[config.mk]
export PLATFORM = asap7
export DESIGN_NAME = rom_dump_controller_flat
export DESIGN_NICKNAME = d
export VERILOG_FILES = /design/src/rtl/rom_dump_controller_if.sv /design/src/rtl/rom_dump_controller.sv /design/src/flat_wrapper.sv
export SDC_FILE = /design/constraint.sdc
export NUM_CORES = 1
export LEC_CHECK = 0
export ABC_CLOCK_PERIOD_IN_PS = 1307
export BUFFER_PORTS_ARGS = -buffer_cell BUFx2_ASAP7_75t_R
export CAP_MARGIN = 0
export CORE_MARGIN = 2
export CORE_UTILIZATION = 50
export CORNER = WC
export DETAILED_ROUTE_END_ITERATION = 8
export PLACE_DENSITY = 0.76
export SLEW_MARGIN = 15
export SYNTH_ARGS = -nofsm -noshare
export SYNTH_HDL_FRONTEND = slang
export SYNTH_SLANG_ARGS = --single-unit
[constraint.sdc]
# times in ps, capacitances in fF
create_clock -name clk -period 1307 [get_ports clk]
set_clock_uncertainty 10 [all_clocks]
set_input_delay 0 -clock clk [delete_from_list [all_inputs] [get_ports clk]]
set_output_delay 0 -clock clk [all_outputs]
set_load 1 [all_outputs]
[src/rtl/rom_dump_controller_if.sv]
// Bundles the chip-socket, board-control and stream signals of the PROM dump controller.
// The master modport is the controller side; slave is the board/host side.
interface rom_dump_controller_if #(
  parameter int CHIP_COUNT       = 2,
  parameter int CHIP_INDEX_WIDTH = 1,
  parameter int ADDRESS_WIDTH    = 9,
  parameter int DATA_WIDTH       = 8
) ();
  logic [CHIP_INDEX_WIDTH-1:0] chip_index;
  logic [ADDRESS_WIDTH-1:0]    last_address;
  logic [DATA_WIDTH-1:0]       data_mask;
  logic                        increment_address;
  logic                        decrement_address;
  logic                        start_dump;
  logic                        abort;
  logic [DATA_WIDTH-1:0]       chip_data_port;
  logic [ADDRESS_WIDTH-1:0]    chip_address_port;
  logic [CHIP_COUNT-1:0]       chip_enable_n;
  logic [DATA_WIDTH-1:0]       held_data;
  logic [DATA_WIDTH-1:0]       stream_data;
  logic [ADDRESS_WIDTH-1:0]    stream_address;
  logic                        stream_valid;
  logic                        stream_ready;
  logic                        stream_last;
  logic                        busy;
  logic                        dump_done;

  modport master (
    input  chip_index, last_address, data_mask, increment_address, decrement_address,
           start_dump, abort, chip_data_port, stream_ready,
    output chip_address_port, chip_enable_n, held_data, stream_data, stream_address,
           stream_valid, stream_last, busy, dump_done
  );

  modport slave (
    output chip_index, last_address, data_mask, increment_address, decrement_address,
           start_dump, abort, chip_data_port, stream_ready,
    input  chip_address_port, chip_enable_n, held_data, stream_data, stream_address,
           stream_valid, stream_last, busy, dump_done
  );
endinterface

[src/rtl/rom_dump_controller.sv]
// Multi-chip bipolar PROM reader: manual address stepping with held data for the LEDs,
// plus an auto-dump that streams every word of the selected chip over valid/ready.
module rom_dump_controller #(
  parameter int CHIP_COUNT       = 2,
  parameter int CHIP_INDEX_WIDTH = 1,
  parameter int ADDRESS_WIDTH    = 9,
  parameter int DATA_WIDTH       = 8,
  parameter int SETTLE_CYCLES    = 4
) (
  input logic                  clk,
  input logic                  reset,
  rom_dump_controller_if.master bus
);

  typedef enum logic [2:0] {IDLE, SETUP, SETTLE, CAPTURE, EMIT, DONE} state_e;

  state_e                      state_q, state_d;
  logic [ADDRESS_WIDTH-1:0]    address_q, address_d;
  logic [ADDRESS_WIDTH-1:0]    lastAddr_q, lastAddr_d;
  logic [ADDRESS_WIDTH-1:0]    portAddr_q, portAddr_d;
  logic [CHIP_INDEX_WIDTH-1:0] chipSel_q, chipSel_d;
  logic [CHIP_COUNT-1:0]       enableN_q, enableN_d;
  logic [7:0]                  settle_q, settle_d;
  logic [DATA_WIDTH-1:0]       held_q, held_d;
  logic [DATA_WIDTH-1:0]       streamData_q, streamData_d;
  logic [ADDRESS_WIDTH-1:0]    streamAddr_q, streamAddr_d;
  logic                        streamLast_q, streamLast_d;
  logic                        dumpMode_q, dumpMode_d;
  logic                        pendingRead_q, pendingRead_d;

  logic stepReq;
  logic chipChange;
  logic dumpAbort;
  logic [DATA_WIDTH-1:0] maskedData;

  assign stepReq    = bus.increment_address ^ bus.decrement_address;
  assign chipChange = (bus.chip_index != chipSel_q);
  assign dumpAbort  = bus.abort && dumpMode_q;
  assign maskedData = bus.chip_data_port & bus.data_mask;

  always_ff @(posedge clk) begin
    if (reset) begin
      state_q       <= IDLE;
      address_q     <= '0;
      lastAddr_q    <= '0;
      portAddr_q    <= '0;
      chipSel_q     <= '0;
      enableN_q     <= '1;
      settle_q      <= '0;
      held_q        <= '0;
      streamData_q  <= '0;
      streamAddr_q  <= '0;
      streamLast_q  <= 1'b0;
      dumpMode_q    <= 1'b0;
      pendingRead_q <= 1'b1;
    end else begin
      state_q       <= state_d;
      address_q     <= address_d;
      lastAddr_q    <= lastAddr_d;
      portAddr_q    <= portAddr_d;
      chipSel_q     <= chipSel_d;
      enableN_q     <= enableN_d;
      settle_q      <= settle_d;
      held_q        <= held_d;
      streamData_q  <= streamData_d;
      streamAddr_q  <= streamAddr_d;
      streamLast_q  <= streamLast_d;
      dumpMode_q    <= dumpMode_d;
      pendingRead_q <= pendingRead_d;
    end
  end

  // Abort only matters while a dump is running; in EMIT dumpMode_q is always set.
  always_comb begin
    state_d = state_q;
    unique case (state_q)
      IDLE:    if (bus.start_dump || chipChange || pendingRead_q || stepReq) state_d = SETUP;
      SETUP:   state_d = dumpAbort ? IDLE : SETTLE;
      SETTLE:  if (dumpAbort) state_d = IDLE;
               else if (settle_q == 8'd0) state_d = CAPTURE;
      CAPTURE: state_d = (dumpMode_q && !dumpAbort) ? EMIT : IDLE;
      EMIT:    if (bus.abort) state_d = IDLE;
               else if (bus.stream_ready) state_d = streamLast_q ? DONE : SETUP;
      DONE:    state_d = IDLE;
      default: state_d = IDLE;
    endcase
  end

  always_comb begin
    address_d     = address_q;
    lastAddr_d    = lastAddr_q;
    portAddr_d    = portAddr_q;
    chipSel_d     = chipSel_q;
    enableN_d     = enableN_q;
    settle_d      = settle_q;
    held_d        = held_q;
    streamData_d  = streamData_q;
    streamAddr_d  = streamAddr_q;
    streamLast_d  = streamLast_q;
    dumpMode_d    = dumpMode_q;
    pendingRead_d = pendingRead_q;
    unique case (state_q)
      IDLE: begin
        lastAddr_d    = bus.last_address;
        chipSel_d     = bus.chip_index;
        pendingRead_d = 1'b0;
        if (bus.start_dump) begin
          address_d  = '0;
          dumpMode_d = 1'b1;
        end else if (chipChange || pendingRead_q) begin
          address_d = '0;
        end else if (stepReq && bus.increment_address) begin
          address_d = (address_q >= bus.last_address) ? '0 : address_q + 1'b1;
        end else if (stepReq) begin
          address_d = (address_q == '0 || address_q > bus.last_address) ?
                      bus.last_address : address_q - 1'b1;
        end
      end
      SETUP: begin
        portAddr_d = address_q;
        for (int i = 0; i < CHIP_COUNT; i++) enableN_d[i] = (chipSel_q != CHIP_INDEX_WIDTH'(i));
        settle_d = 8'(SETTLE_CYCLES - 1);
      end
      SETTLE: if (settle_q != 8'd0) settle_d = settle_q - 8'd1;
      CAPTURE: begin
        held_d = maskedData;
        if (dumpMode_q) begin
          streamData_d = maskedData;
          streamAddr_d = address_q;
          streamLast_d = (address_q == lastAddr_q);
        end
      end
      EMIT: if (bus.stream_ready && !streamLast_q && !bus.abort) address_d = address_q + 1'b1;
      DONE: begin
        dumpMode_d = 1'b0;
        address_d  = lastAddr_q;
      end
      default: ;
    endcase
    if (dumpAbort && state_q != IDLE) dumpMode_d = 1'b0;
  end

  always_comb begin
    bus.busy              = (state_q != IDLE);
    bus.stream_valid      = (state_q == EMIT);
    bus.dump_done         = (state_q == DONE);
    bus.chip_address_port = portAddr_q;
    bus.chip_enable_n     = enableN_q;
    bus.held_data         = held_q;
    bus.stream_data       = streamData_q;
    bus.stream_address    = streamAddr_q;
    bus.stream_last       = streamLast_q;
  end

endmodule

[src/flat_wrapper.sv]
// flat-port wrapper written by rule: the top's interface ports become plain ports
module rom_dump_controller_flat 
#(
  parameter int CHIP_COUNT       = 2,
  parameter int CHIP_INDEX_WIDTH = 1,
  parameter int ADDRESS_WIDTH    = 9,
  parameter int DATA_WIDTH       = 8,
  parameter int SETTLE_CYCLES    = 4
)
  (clk, reset, bus_chip_index, bus_last_address, bus_data_mask, bus_increment_address, bus_decrement_address, bus_start_dump, bus_abort, bus_chip_data_port, bus_stream_ready, bus_chip_address_port, bus_chip_enable_n, bus_held_data, bus_stream_data, bus_stream_address, bus_stream_valid, bus_stream_last, bus_busy, bus_dump_done);
  rom_dump_controller_if #(.CHIP_COUNT(CHIP_COUNT), .CHIP_INDEX_WIDTH(CHIP_INDEX_WIDTH), .ADDRESS_WIDTH(ADDRESS_WIDTH), .DATA_WIDTH(DATA_WIDTH)) bus_i ();
  input logic clk;
  input logic reset;
  input wire logic [$bits(bus_i.chip_index)-1:0] bus_chip_index;
  input wire logic [$bits(bus_i.last_address)-1:0] bus_last_address;
  input wire logic [$bits(bus_i.data_mask)-1:0] bus_data_mask;
  input wire logic [$bits(bus_i.increment_address)-1:0] bus_increment_address;
  input wire logic [$bits(bus_i.decrement_address)-1:0] bus_decrement_address;
  input wire logic [$bits(bus_i.start_dump)-1:0] bus_start_dump;
  input wire logic [$bits(bus_i.abort)-1:0] bus_abort;
  input wire logic [$bits(bus_i.chip_data_port)-1:0] bus_chip_data_port;
  input wire logic [$bits(bus_i.stream_ready)-1:0] bus_stream_ready;
  output wire logic [$bits(bus_i.chip_address_port)-1:0] bus_chip_address_port;
  output wire logic [$bits(bus_i.chip_enable_n)-1:0] bus_chip_enable_n;
  output wire logic [$bits(bus_i.held_data)-1:0] bus_held_data;
  output wire logic [$bits(bus_i.stream_data)-1:0] bus_stream_data;
  output wire logic [$bits(bus_i.stream_address)-1:0] bus_stream_address;
  output wire logic [$bits(bus_i.stream_valid)-1:0] bus_stream_valid;
  output wire logic [$bits(bus_i.stream_last)-1:0] bus_stream_last;
  output wire logic [$bits(bus_i.busy)-1:0] bus_busy;
  output wire logic [$bits(bus_i.dump_done)-1:0] bus_dump_done;
  assign bus_i.chip_index = bus_chip_index;
  assign bus_i.last_address = bus_last_address;
  assign bus_i.data_mask = bus_data_mask;
  assign bus_i.increment_address = bus_increment_address;
  assign bus_i.decrement_address = bus_decrement_address;
  assign bus_i.start_dump = bus_start_dump;
  assign bus_i.abort = bus_abort;
  assign bus_i.chip_data_port = bus_chip_data_port;
  assign bus_i.stream_ready = bus_stream_ready;
  assign bus_chip_address_port = bus_i.chip_address_port;
  assign bus_chip_enable_n = bus_i.chip_enable_n;
  assign bus_held_data = bus_i.held_data;
  assign bus_stream_data = bus_i.stream_data;
  assign bus_stream_address = bus_i.stream_address;
  assign bus_stream_valid = bus_i.stream_valid;
  assign bus_stream_last = bus_i.stream_last;
  assign bus_busy = bus_i.busy;
  assign bus_dump_done = bus_i.dump_done;
  rom_dump_controller #(.CHIP_COUNT(CHIP_COUNT), .CHIP_INDEX_WIDTH(CHIP_INDEX_WIDTH), .ADDRESS_WIDTH(ADDRESS_WIDTH), .DATA_WIDTH(DATA_WIDTH), .SETTLE_CYCLES(SETTLE_CYCLES)) u_core (.clk(clk), .reset(reset), .bus(bus_i));
endmodule
# Yosys cells after proc, flatten, opt, wreduce, memory -nomap -nowiden
# Cells that the tools add are included.
dict set report totals {
  regBits 69
  in_bits 33
  output_inout_bits 40
}
dict set report classes {
  addsub 3
  n_lt_le_gt_ge 2
  n_eq_ne 14
  mux 21
  bitwise 3
  reduce_logical 28
}
# operator count
set op_table {}
lappend op_table {{9-bit two-way mux} 7}
lappend op_table {{9-bit one-hot mux with 3 select lines} 1}
lappend op_table {{3-bit two-way mux} 7}
lappend op_table {{8-bit one-hot mux with 2 select lines} 1}
lappend op_table {{3-bit one-hot mux with 5 select lines} 1}
lappend op_table {{9-bit by 1-bit adder with 9-bit output (second input constant)} 1}
lappend op_table {{9-bit == test} 1}
lappend op_table {{9-bit greater-or-equal comparator} 1}
lappend op_table {{9-bit > comparator} 1}
lappend op_table {{9-bit logical NOT} 1}
lappend op_table {{9-bit by 1-bit subtractor with 9-bit output (second input constant)} 1}
lappend op_table {{8-bit bitwise AND} 1}
lappend op_table {{8-bit logical NOT} 1}
lappend op_table {{8-bit two-way mux} 1}
lappend op_table {{8-bit nonzero test} 1}
lappend op_table {{8-bit by 1-bit subtractor with 8-bit output (second input constant)} 1}
lappend op_table {{3-bit by 2-bit == test with 1-bit output (second input constant)} 2}
lappend op_table {{3-bit == test (second input constant)} 2}
lappend op_table {{1-bit logical AND} 6}
lappend op_table {{2-bit by 1-bit != test with 1-bit output (second input constant)} 3}
lappend op_table {{2-bit AND reduction} 3}
lappend op_table {{3-bit AND reduction} 2}
lappend op_table {{3-bit nonzero test} 2}
lappend op_table {{1-bit logical OR} 5}
lappend op_table {{other kinds (15)} 18}

# Logic depth before layout (Yosys ltp)
# Gate-level depths: netlist of the first run.
dict set report logic_depth {
  depth_word 8
  ltp_mapped 10
  mapped_depth_nobuf 7
}

# Worst setup path after synthesis of the first run
# No wires, ideal clock.
dict set report synth_path {
  path_type {register to register}
  from {register u_core.address_q[8]}
  to {register u_core.address_q[5]}
  setup_ps 26.8
  t_arrival_ps 473.1
  setup_slack_ps 797.0
  stages_incl_launch_ff 10
  period_less_slack_ps 510.0
  path_cell_list {DFFHQNx1 > BUFx12f > XOR2x2 > AND5x2 > OA211x2 > OA33x2 > OR2x2 > NAND3x1 > OA211x2 > BUFx6f}
}
dict set report synth_via {
  elab_chain_cells 8
  elab_cells_between_ends 11
}
# element line
set synth_lines {}
lappend synth_lines {{start: declaration} rom_dump_controller.sv:18} ;# logic [ADDRESS_WIDTH-1:0] address_q, address_d;
lappend synth_lines {{start signal: assignment} rom_dump_controller.sv:58} ;# address_q <= address_d;
lappend synth_lines {{9-bit > comparator or 9-bit logical NOT (tied branches)} rom_dump_controller.sv:115} ;# address_d = (address_q == '0 || address_q > bus.last_address) ?
lappend synth_lines {{1-bit logical OR} rom_dump_controller.sv:115}
lappend synth_lines {{9-bit two-way mux} rom_dump_controller.sv:115}
lappend synth_lines {{9-bit two-way mux} rom_dump_controller.sv:114} ;# end else if (stepReq) begin
lappend synth_lines {{9-bit two-way mux (*)} rom_dump_controller.sv:112} ;# end else if (stepReq && bus.increment_address) begin
lappend synth_lines {{9-bit two-way mux (*)} rom_dump_controller.sv:110} ;# end else if (chipChange || pendingRead_q) begin
lappend synth_lines {{9-bit two-way mux (*)} rom_dump_controller.sv:107} ;# if (bus.start_dump) begin
lappend synth_lines {{9-bit one-hot mux with 3 select lines (*)} rom_dump_controller.sv:102} ;# unique case (state_q)
# Mark *: on every way between the ends. The rest lies on a longest branch, timed or not. The select of a mux whose other input is x is not followed.
# A chain may end at the register's enable or synchronous reset.

# Final worst setup path of the first run
dict set report layout_path {
  from {register u_core.address_q[1]}
  to {register u_core.address_q[7]}
}
dict set report layout_via {
  elab_chain_cells 8
  elab_cells_between_ends 14
}
# element line
set layout_lines {}
lappend layout_lines {{9-bit > comparator or 9-bit logical NOT (tied branches)} rom_dump_controller.sv:115}
lappend layout_lines {{1-bit logical OR} rom_dump_controller.sv:115}
lappend layout_lines {{9-bit two-way mux} rom_dump_controller.sv:115}
lappend layout_lines {{9-bit two-way mux} rom_dump_controller.sv:114}
lappend layout_lines {{9-bit two-way mux} rom_dump_controller.sv:112}
lappend layout_lines {{9-bit two-way mux} rom_dump_controller.sv:110}
lappend layout_lines {{9-bit two-way mux} rom_dump_controller.sv:107}
lappend layout_lines {{9-bit one-hot mux with 3 select lines (*)} rom_dump_controller.sv:102}
# Marks and branches as above.

==> results of run 1 <==
## critical path, stage by stage, from the launching register on
cell      delay [ps]
DFFHQNx1         162
AND4x1            91
AND3x2            58
AND2x2            39
AND3x1            88
NOR2x2            58
OAI21x1           25
BUFx2             32
AOI221x1          20
BUFx2             44
## synth_stat cells, drive strengths merged
cell	n
AOI211	4
AOI22	1
AND4	8
AND3	17
OR3	19
XNOR2	21
OAI22	3
NAND2	47
OR2	13
OAI21	5
XOR2	5
AO32	1
OR4	3
AO221	4
AO21	27
OA21	25
OA22	3
AOI21	15
BUF	72
OA211	48
AOI221	4
AND5	3
OA33	2
DFFHQN	69
AND2	7
INV	61
NOR2	4
NAND3	4
## final timing paths
kind | endpoint | from | slack (ps)
worst min-delay path | u_core.dumpMode_q | bus_abort | 3
worst min register to register | u_core.settle_q[7] | u_core.settle_q[7] | 78
worst max register to register | u_core.address_q[7] | u_core.address_q[1] | 675
worst max-delay path | u_core.address_q[7] | u_core.address_q[1] | 675
## metal layers
metal / GRT usage [%] / vias to the layer above / wire length, µm
M2: 16.3 / 2541 / 532
M1: - / 1840 / -
M6: 0 / 0 / 0
M7: 0 / - / 0
M4: 2.22 / 40 / 140
M5: 1.97 / 0 / 38
M3: 13.8 / 310 / 642
## registers in the layout, indices dropped and copies added (netlist names)
register                      count
u_core.chipSel_q                  1
u_core.bus.stream_data            8
u_core.bus.chip_enable_n          2
u_core.bus.held_data              8
u_core.lastAddr_q                 9
u_core.state_q                    3
u_core.settle_q                   8
u_core.address_q                  9
u_core.dumpMode_q                 1
u_core.bus.stream_address         9
u_core.pendingRead_q              1
u_core.bus.stream_last            1
u_core.bus.chip_address_port      9
## cell type report
cell class                      instances  area [µm²]
Sequential cell                        69        20.1
Timing Repair Buffer                  156        11.5
Tap cell                               80        2.33
Inverter                               61        2.68
Clock inverter                          4       0.598
Fill cell                             586        47.1
Clock buffer                           12        1.76
Multi-Input combinational cell        293        32.3
## power by group through the flow
stage / combinational (mW) / clock [mW] / sequential [mW]
after detailed placement: 0.110 / 0 / 0.0879
final: 0.116 / 0.0421 / 0.0860
after floorplan: 0.117 / 0 / 0.0781
after global placement: 0.109 / 0 / 0.0875
after CTS: 0.115 / 0.0424 / 0.0857
after global routing: 0.121 / 0.0439 / 0.0869
## cell families after synthesis
family	Yosys count
and+or+nand+nor	125
AOI/OAI and AO/OA	142
xor gates and xnor gates	26
buffers and inverters	133
DFF	69
==> metrics.cfg, run 1 <==
[critical_path]
cp.required_ps = 1388
worstPathArrival_ps = 713
startpoint_type = flop
critPathMaxFanout = 14
critPathCaptureType = flop
r2r_cells = 9
crit_type = flop to flop

[floorplan]
die-area_um2 = 226
ioPinCount = 73
core_um2 = 118
die_height_um = 15.0
fp.dieW_um = 15.0
placementRows = 40
start_util_pct = 51.4

[placement]
place_inst = 577
post-place-ws_ps = 691
dp_hpwl_um = 906
io_buffers = 72
dpl_cell_area_um2 = 62.8
place_congestion = 0.585

[timing]
slew_viol_final = 0
tns_ps = 0
fin_hold_ws_ps = 3.28
finalHoldViolCount = 0
setup_viol = 0
rsz0062_at_grt = false
tightestPinTransition_ps = 233
maxSlewHeadroom_pct = 27.2
period_share_pct = 48.3
max_clock_freq_mhz = 1580
setup_ws_ps = 675
fin_crit_ps = 632

[cts]
cts_resized = 0
clockBufferDepth = 2
post-cts-setup-buffer-count = 0
clock_latency_ps = 94
clock_sinks = 69
numCtsBuffers = 9
cts_tree = built
ctsHoldBuffers = 80
htreeDepth = 3
cts_root_buf = BUFx4
path_clk_slew_ps = 37

[pwr]
power.leakage_nw = 894
swShare_pct = 35.9
clockPowerShare_pct = 17.2
power_mw = 0.244
internal_power_mw = 0.156
ir_drop_mv = 1.49
comb_power_share_pct = 47.5
pwr-share-seq_pct = 35.2
netSwitchingPower_mw = 0.0875
power.density_nw_per_um2 = 3420

[global_route]
grt_pass1_vias = 4225
grt_remaining_overflow = 0
grt_max_degree = 51
track_usage_pct = 7.06
grt_pass1_wl_um = 2120

[yosys]
synth-simple-area-share_pct = 19.3
yosys.area_share.adder_pct = 0
synth.distinct_cells = 35
synth_comb_area_leader = compound AO/OA/AOI/OAI gates
synth_compound_area_share_pct = 26.9
synth_top_area_share_pct = 33.0
synth_area_leader_cell = DFFHQNx1
synth_xor_area_share_pct = 6.87
ys_ff_latch = 69
syn_inst = 495
synth_nets = 528
ys_seq_area_share_pct = 33.0
yosysWarningCount = 1
yosys-top-cells-area = DFFHQNx1 33%, OA211x2 9.2%, BUFx2 7.8%, NAND2x1 6.8%, XNOR2x2 5.3%
avgSynthCellArea_um2 = 0.123
synth.cell_area_um2 = 60.9

[route]
initialDrtViolationCount = 75
via_count = 4731
wl_per_cell_um = 2.01
vias_per_cell = 7.01
wirelength_um = 1350
ant_nets = 0
drc_errors = 0
first_pass_iters = 4

[run_status]
status = finished clean

[cells_and_area]
nets = 623
finalInstanceArea_um2 = 71.3
num_antenna_cells = 0
final_util_pct = 60.2
layout_common_cells = 154 x BUFx2, 69 x DFFHQNx1, 60 x INVx1, 48 x OA211x2, 47 x NAND2x1
syn2layout_area_growth_pct = 17.1
final_common_cell = BUFx2
drive_above_1_share_pct = 50.3
final_cells = 675

[worst_hold_path]
hold_path_depth = 5
hp-class = input pin to flop

[flow_run]
maxCapViolations = 0

(Power assumes the default switching activity.)
==> run 2, diff against run 1 <==
--- a/config.mk
+++ b/config.mk
@@ -5,14 +5,14 @@
 export SDC_FILE = /design/constraint.sdc
 export NUM_CORES = 1
 export LEC_CHECK = 0
-export ABC_CLOCK_PERIOD_IN_PS = 1307
+export ABC_CLOCK_PERIOD_IN_PS = 530
 export BUFFER_PORTS_ARGS = -buffer_cell BUFx2_ASAP7_75t_R
 export CAP_MARGIN = 0
 export CORE_MARGIN = 2
 export CORE_UTILIZATION = 50
 export CORNER = WC
 export DETAILED_ROUTE_END_ITERATION = 8
-export PLACE_DENSITY = 0.76
+export PLACE_DENSITY = 0.79
 export SLEW_MARGIN = 15
 export SYNTH_ARGS = -nofsm -noshare
 export SYNTH_HDL_FRONTEND = slang
==> constraint.sdc (replaced) <==
# times in ps, capacitances in fF
create_clock -name clk -period 530 [get_ports clk]
set_clock_uncertainty 10 [all_clocks]
set_input_delay 0 -clock clk [delete_from_list [all_inputs] [get_ports clk]]
set_output_delay 0 -clock clk [all_outputs]
set_load 1 [all_outputs]
==> run 2 against run 1 <==
  * Power increased by 150%
  * Fmax up 23%
  * Utilization rose by 1.2 points
  * First-iteration DRC count is 68% higher
==> metrics.cfg, run 2 (synthesized netlist as in run 1, its figures left out) <==
[timing]
tightestPinTransition_ps = 233
rsz0062_at_grt = false
finalHoldViolCount = 0
setup_viol = 0
slew_viol_final = 0
fin_hold_ws_ps = 4.97
max_clock_freq_mhz = 1950
maxSlewHeadroom_pct = 27.2
period_share_pct = 97.0
tns_ps = 0
fin_crit_ps = 514

[floorplan]
placementRows = 40
start_util_pct = 51.4
ioPinCount = 73
core_um2 = 118
die_height_um = 15.0
die-area_um2 = 226
fp.dieW_um = 15.0

[cells_and_area]
nFillCells = 547
drive_above_1_share_pct = 51.9
final_util_pct = 61.5
syn2layout_area_growth_pct = 19.5
nets = 643
num_antenna_cells = 0
final_common_cell = BUFx2
layout_common_cells = 170 x BUFx2, 69 x DFFHQNx1, 60 x INVx1, 48 x OA211x2, 47 x NAND2x1

[critical_path]
cp_top_family = compound AO/OA/AOI/OAI gates
worstPathArrival_ps = 583
cp.required_ps = 599
cp_num_buf_inv = 2
timing.rr.start = u_core.address_q[1]
critPathMaxFanout = 13
startpoint = u_core.address_q[1]
path_cells = BUFx2 -> AOI22x1 -> OA211x2 -> NAND3x1 -> OA21x2 -> BUFx2 -> OA21x2 -> AO21x1 -> OA211x2
startpoint_type = flop
slowest_delay_ps = 86
crit_type = flop to flop
crit_path_top_delay_cell = DFFHQNx1
critPathCaptureType = flop

[pwr]
power_mw = 0.610
power.leakage_nw = 916
ir_drop_mv = 4.44
power.density_nw_per_um2 = 8380

[cts]
cts_tree = built
clock_latency_ps = 94
numCtsBuffers = 9
path_clk_slew_ps = 40
post-cts-setup-buffer-count = 0
htreeDepth = 3
cts_root_buf = BUFx4
clock_sinks = 69
clockBufferDepth = 2

[placement]
dp_hpwl_um = 956
io_buffers = 72
place_congestion = 0.561

[route]
first_pass_iters = 4
wirelength_um = 1450
wl_per_cell_um = 2.08
drc_errors = 0
ant_nets = 0
via_count = 4917
vias_per_cell = 7.07
initialDrtViolationCount = 126

[flow_run]
maxCapViolations = 0

[global_route]
grt_pass1_vias = 4534
grt_remaining_overflow = 0
track_usage_pct = 7.62
grt_pass1_wl_um = 2290
grt_max_degree = 51

[worst_hold_path]
hp-class = input pin to flop
min_from = bus_last_address[3]

[run_status]
status = finished clean

run 2: cell types whose count changed in the layout (fill, tap and decap cells not counted):
| cell | change |
|---|---|
| BUFx10 | -2 |
| BUFx2 | +16 |
| BUFx3 | +5 |
| BUFx6f | -1 |
| CKINVDCx5p33 | +1 |
| INVx3 | +1 |
| INVx5 | -2 |
| INVx6 | +2 |
run 2: power breakdown:
| group | switching (mW) | total [mW] | internal [mW] |
|---|---|---|---|
| logic | 0.155 | 0.327 | 0.171 |
| registers | 0.0192 | 0.188 | 0.168 |
| clock network | 0.0508 | 0.0954 | 0.0446 |
run 2: worst paths after layout:
kind                               end  slack [ps]  depth (start not counted)
setup reg to reg   u_core.address_q[5]          16                          9
setup / recovery   u_core.address_q[5]          16                          9
hold / removal    u_core.lastAddr_q[3]           5                          4
hold reg to reg     u_core.settle_q[7]          83                          2
run 2: worst register-to-register path: stages (launching register included):
cell and delay (ps):
DFFHQNx1 86, BUFx2 69, AOI22x1 38, OA211x2 68, NAND3x1 20, OA21x2 53, BUFx2 51, OA21x2 40
AO21x1 25, OA211x2 39
run 2: cell type report:
type	instances	area (µm²)	area share, %
clock buffers	10	1.36	1.86
clock inverters	6	1.02	1.40
flip-flops and latches	69	20.1	27.6
inverters	61	2.68	3.69
well taps	80	2.33	3.21
repair buffers	176	13.0	17.8
multi-input cells	293	32.3	44.4
run 2: stage by stage:
stage / cells / setup slack [ps] / instance area [µm²]
5_1_grt: 695 / 0.299 / 72.8
2_1_floorplan: 495 / 20.0 / 60.9
3_5_place_dp: 597 / 13.6 / 64.4
3_3_place_gp: 597 / 26.7 / 64.4
6_report: 695 / 15.9 / 72.8
4_1_cts: 695 / 6.90 / 72.7
run 2: timing repair:
item                                   in CTS  in global routing
endpoints found under the hold margin      45                  0
resized for setup                           0                  2
setup endpoints to repair                   0                  3
hold buffers                               82                  0
run 2: per-layer routing:
| layer | GRT usage (%) | wire [µm] |
|---|---|---|
| M2 | 17.3 | 548 |
| M3 | 15.4 | 700 |
| M4 | 2.52 | 163 |
| M5 | 1.76 | 34 |
| M6 | 0 | 0 |
| M7 | 0 | 0 |
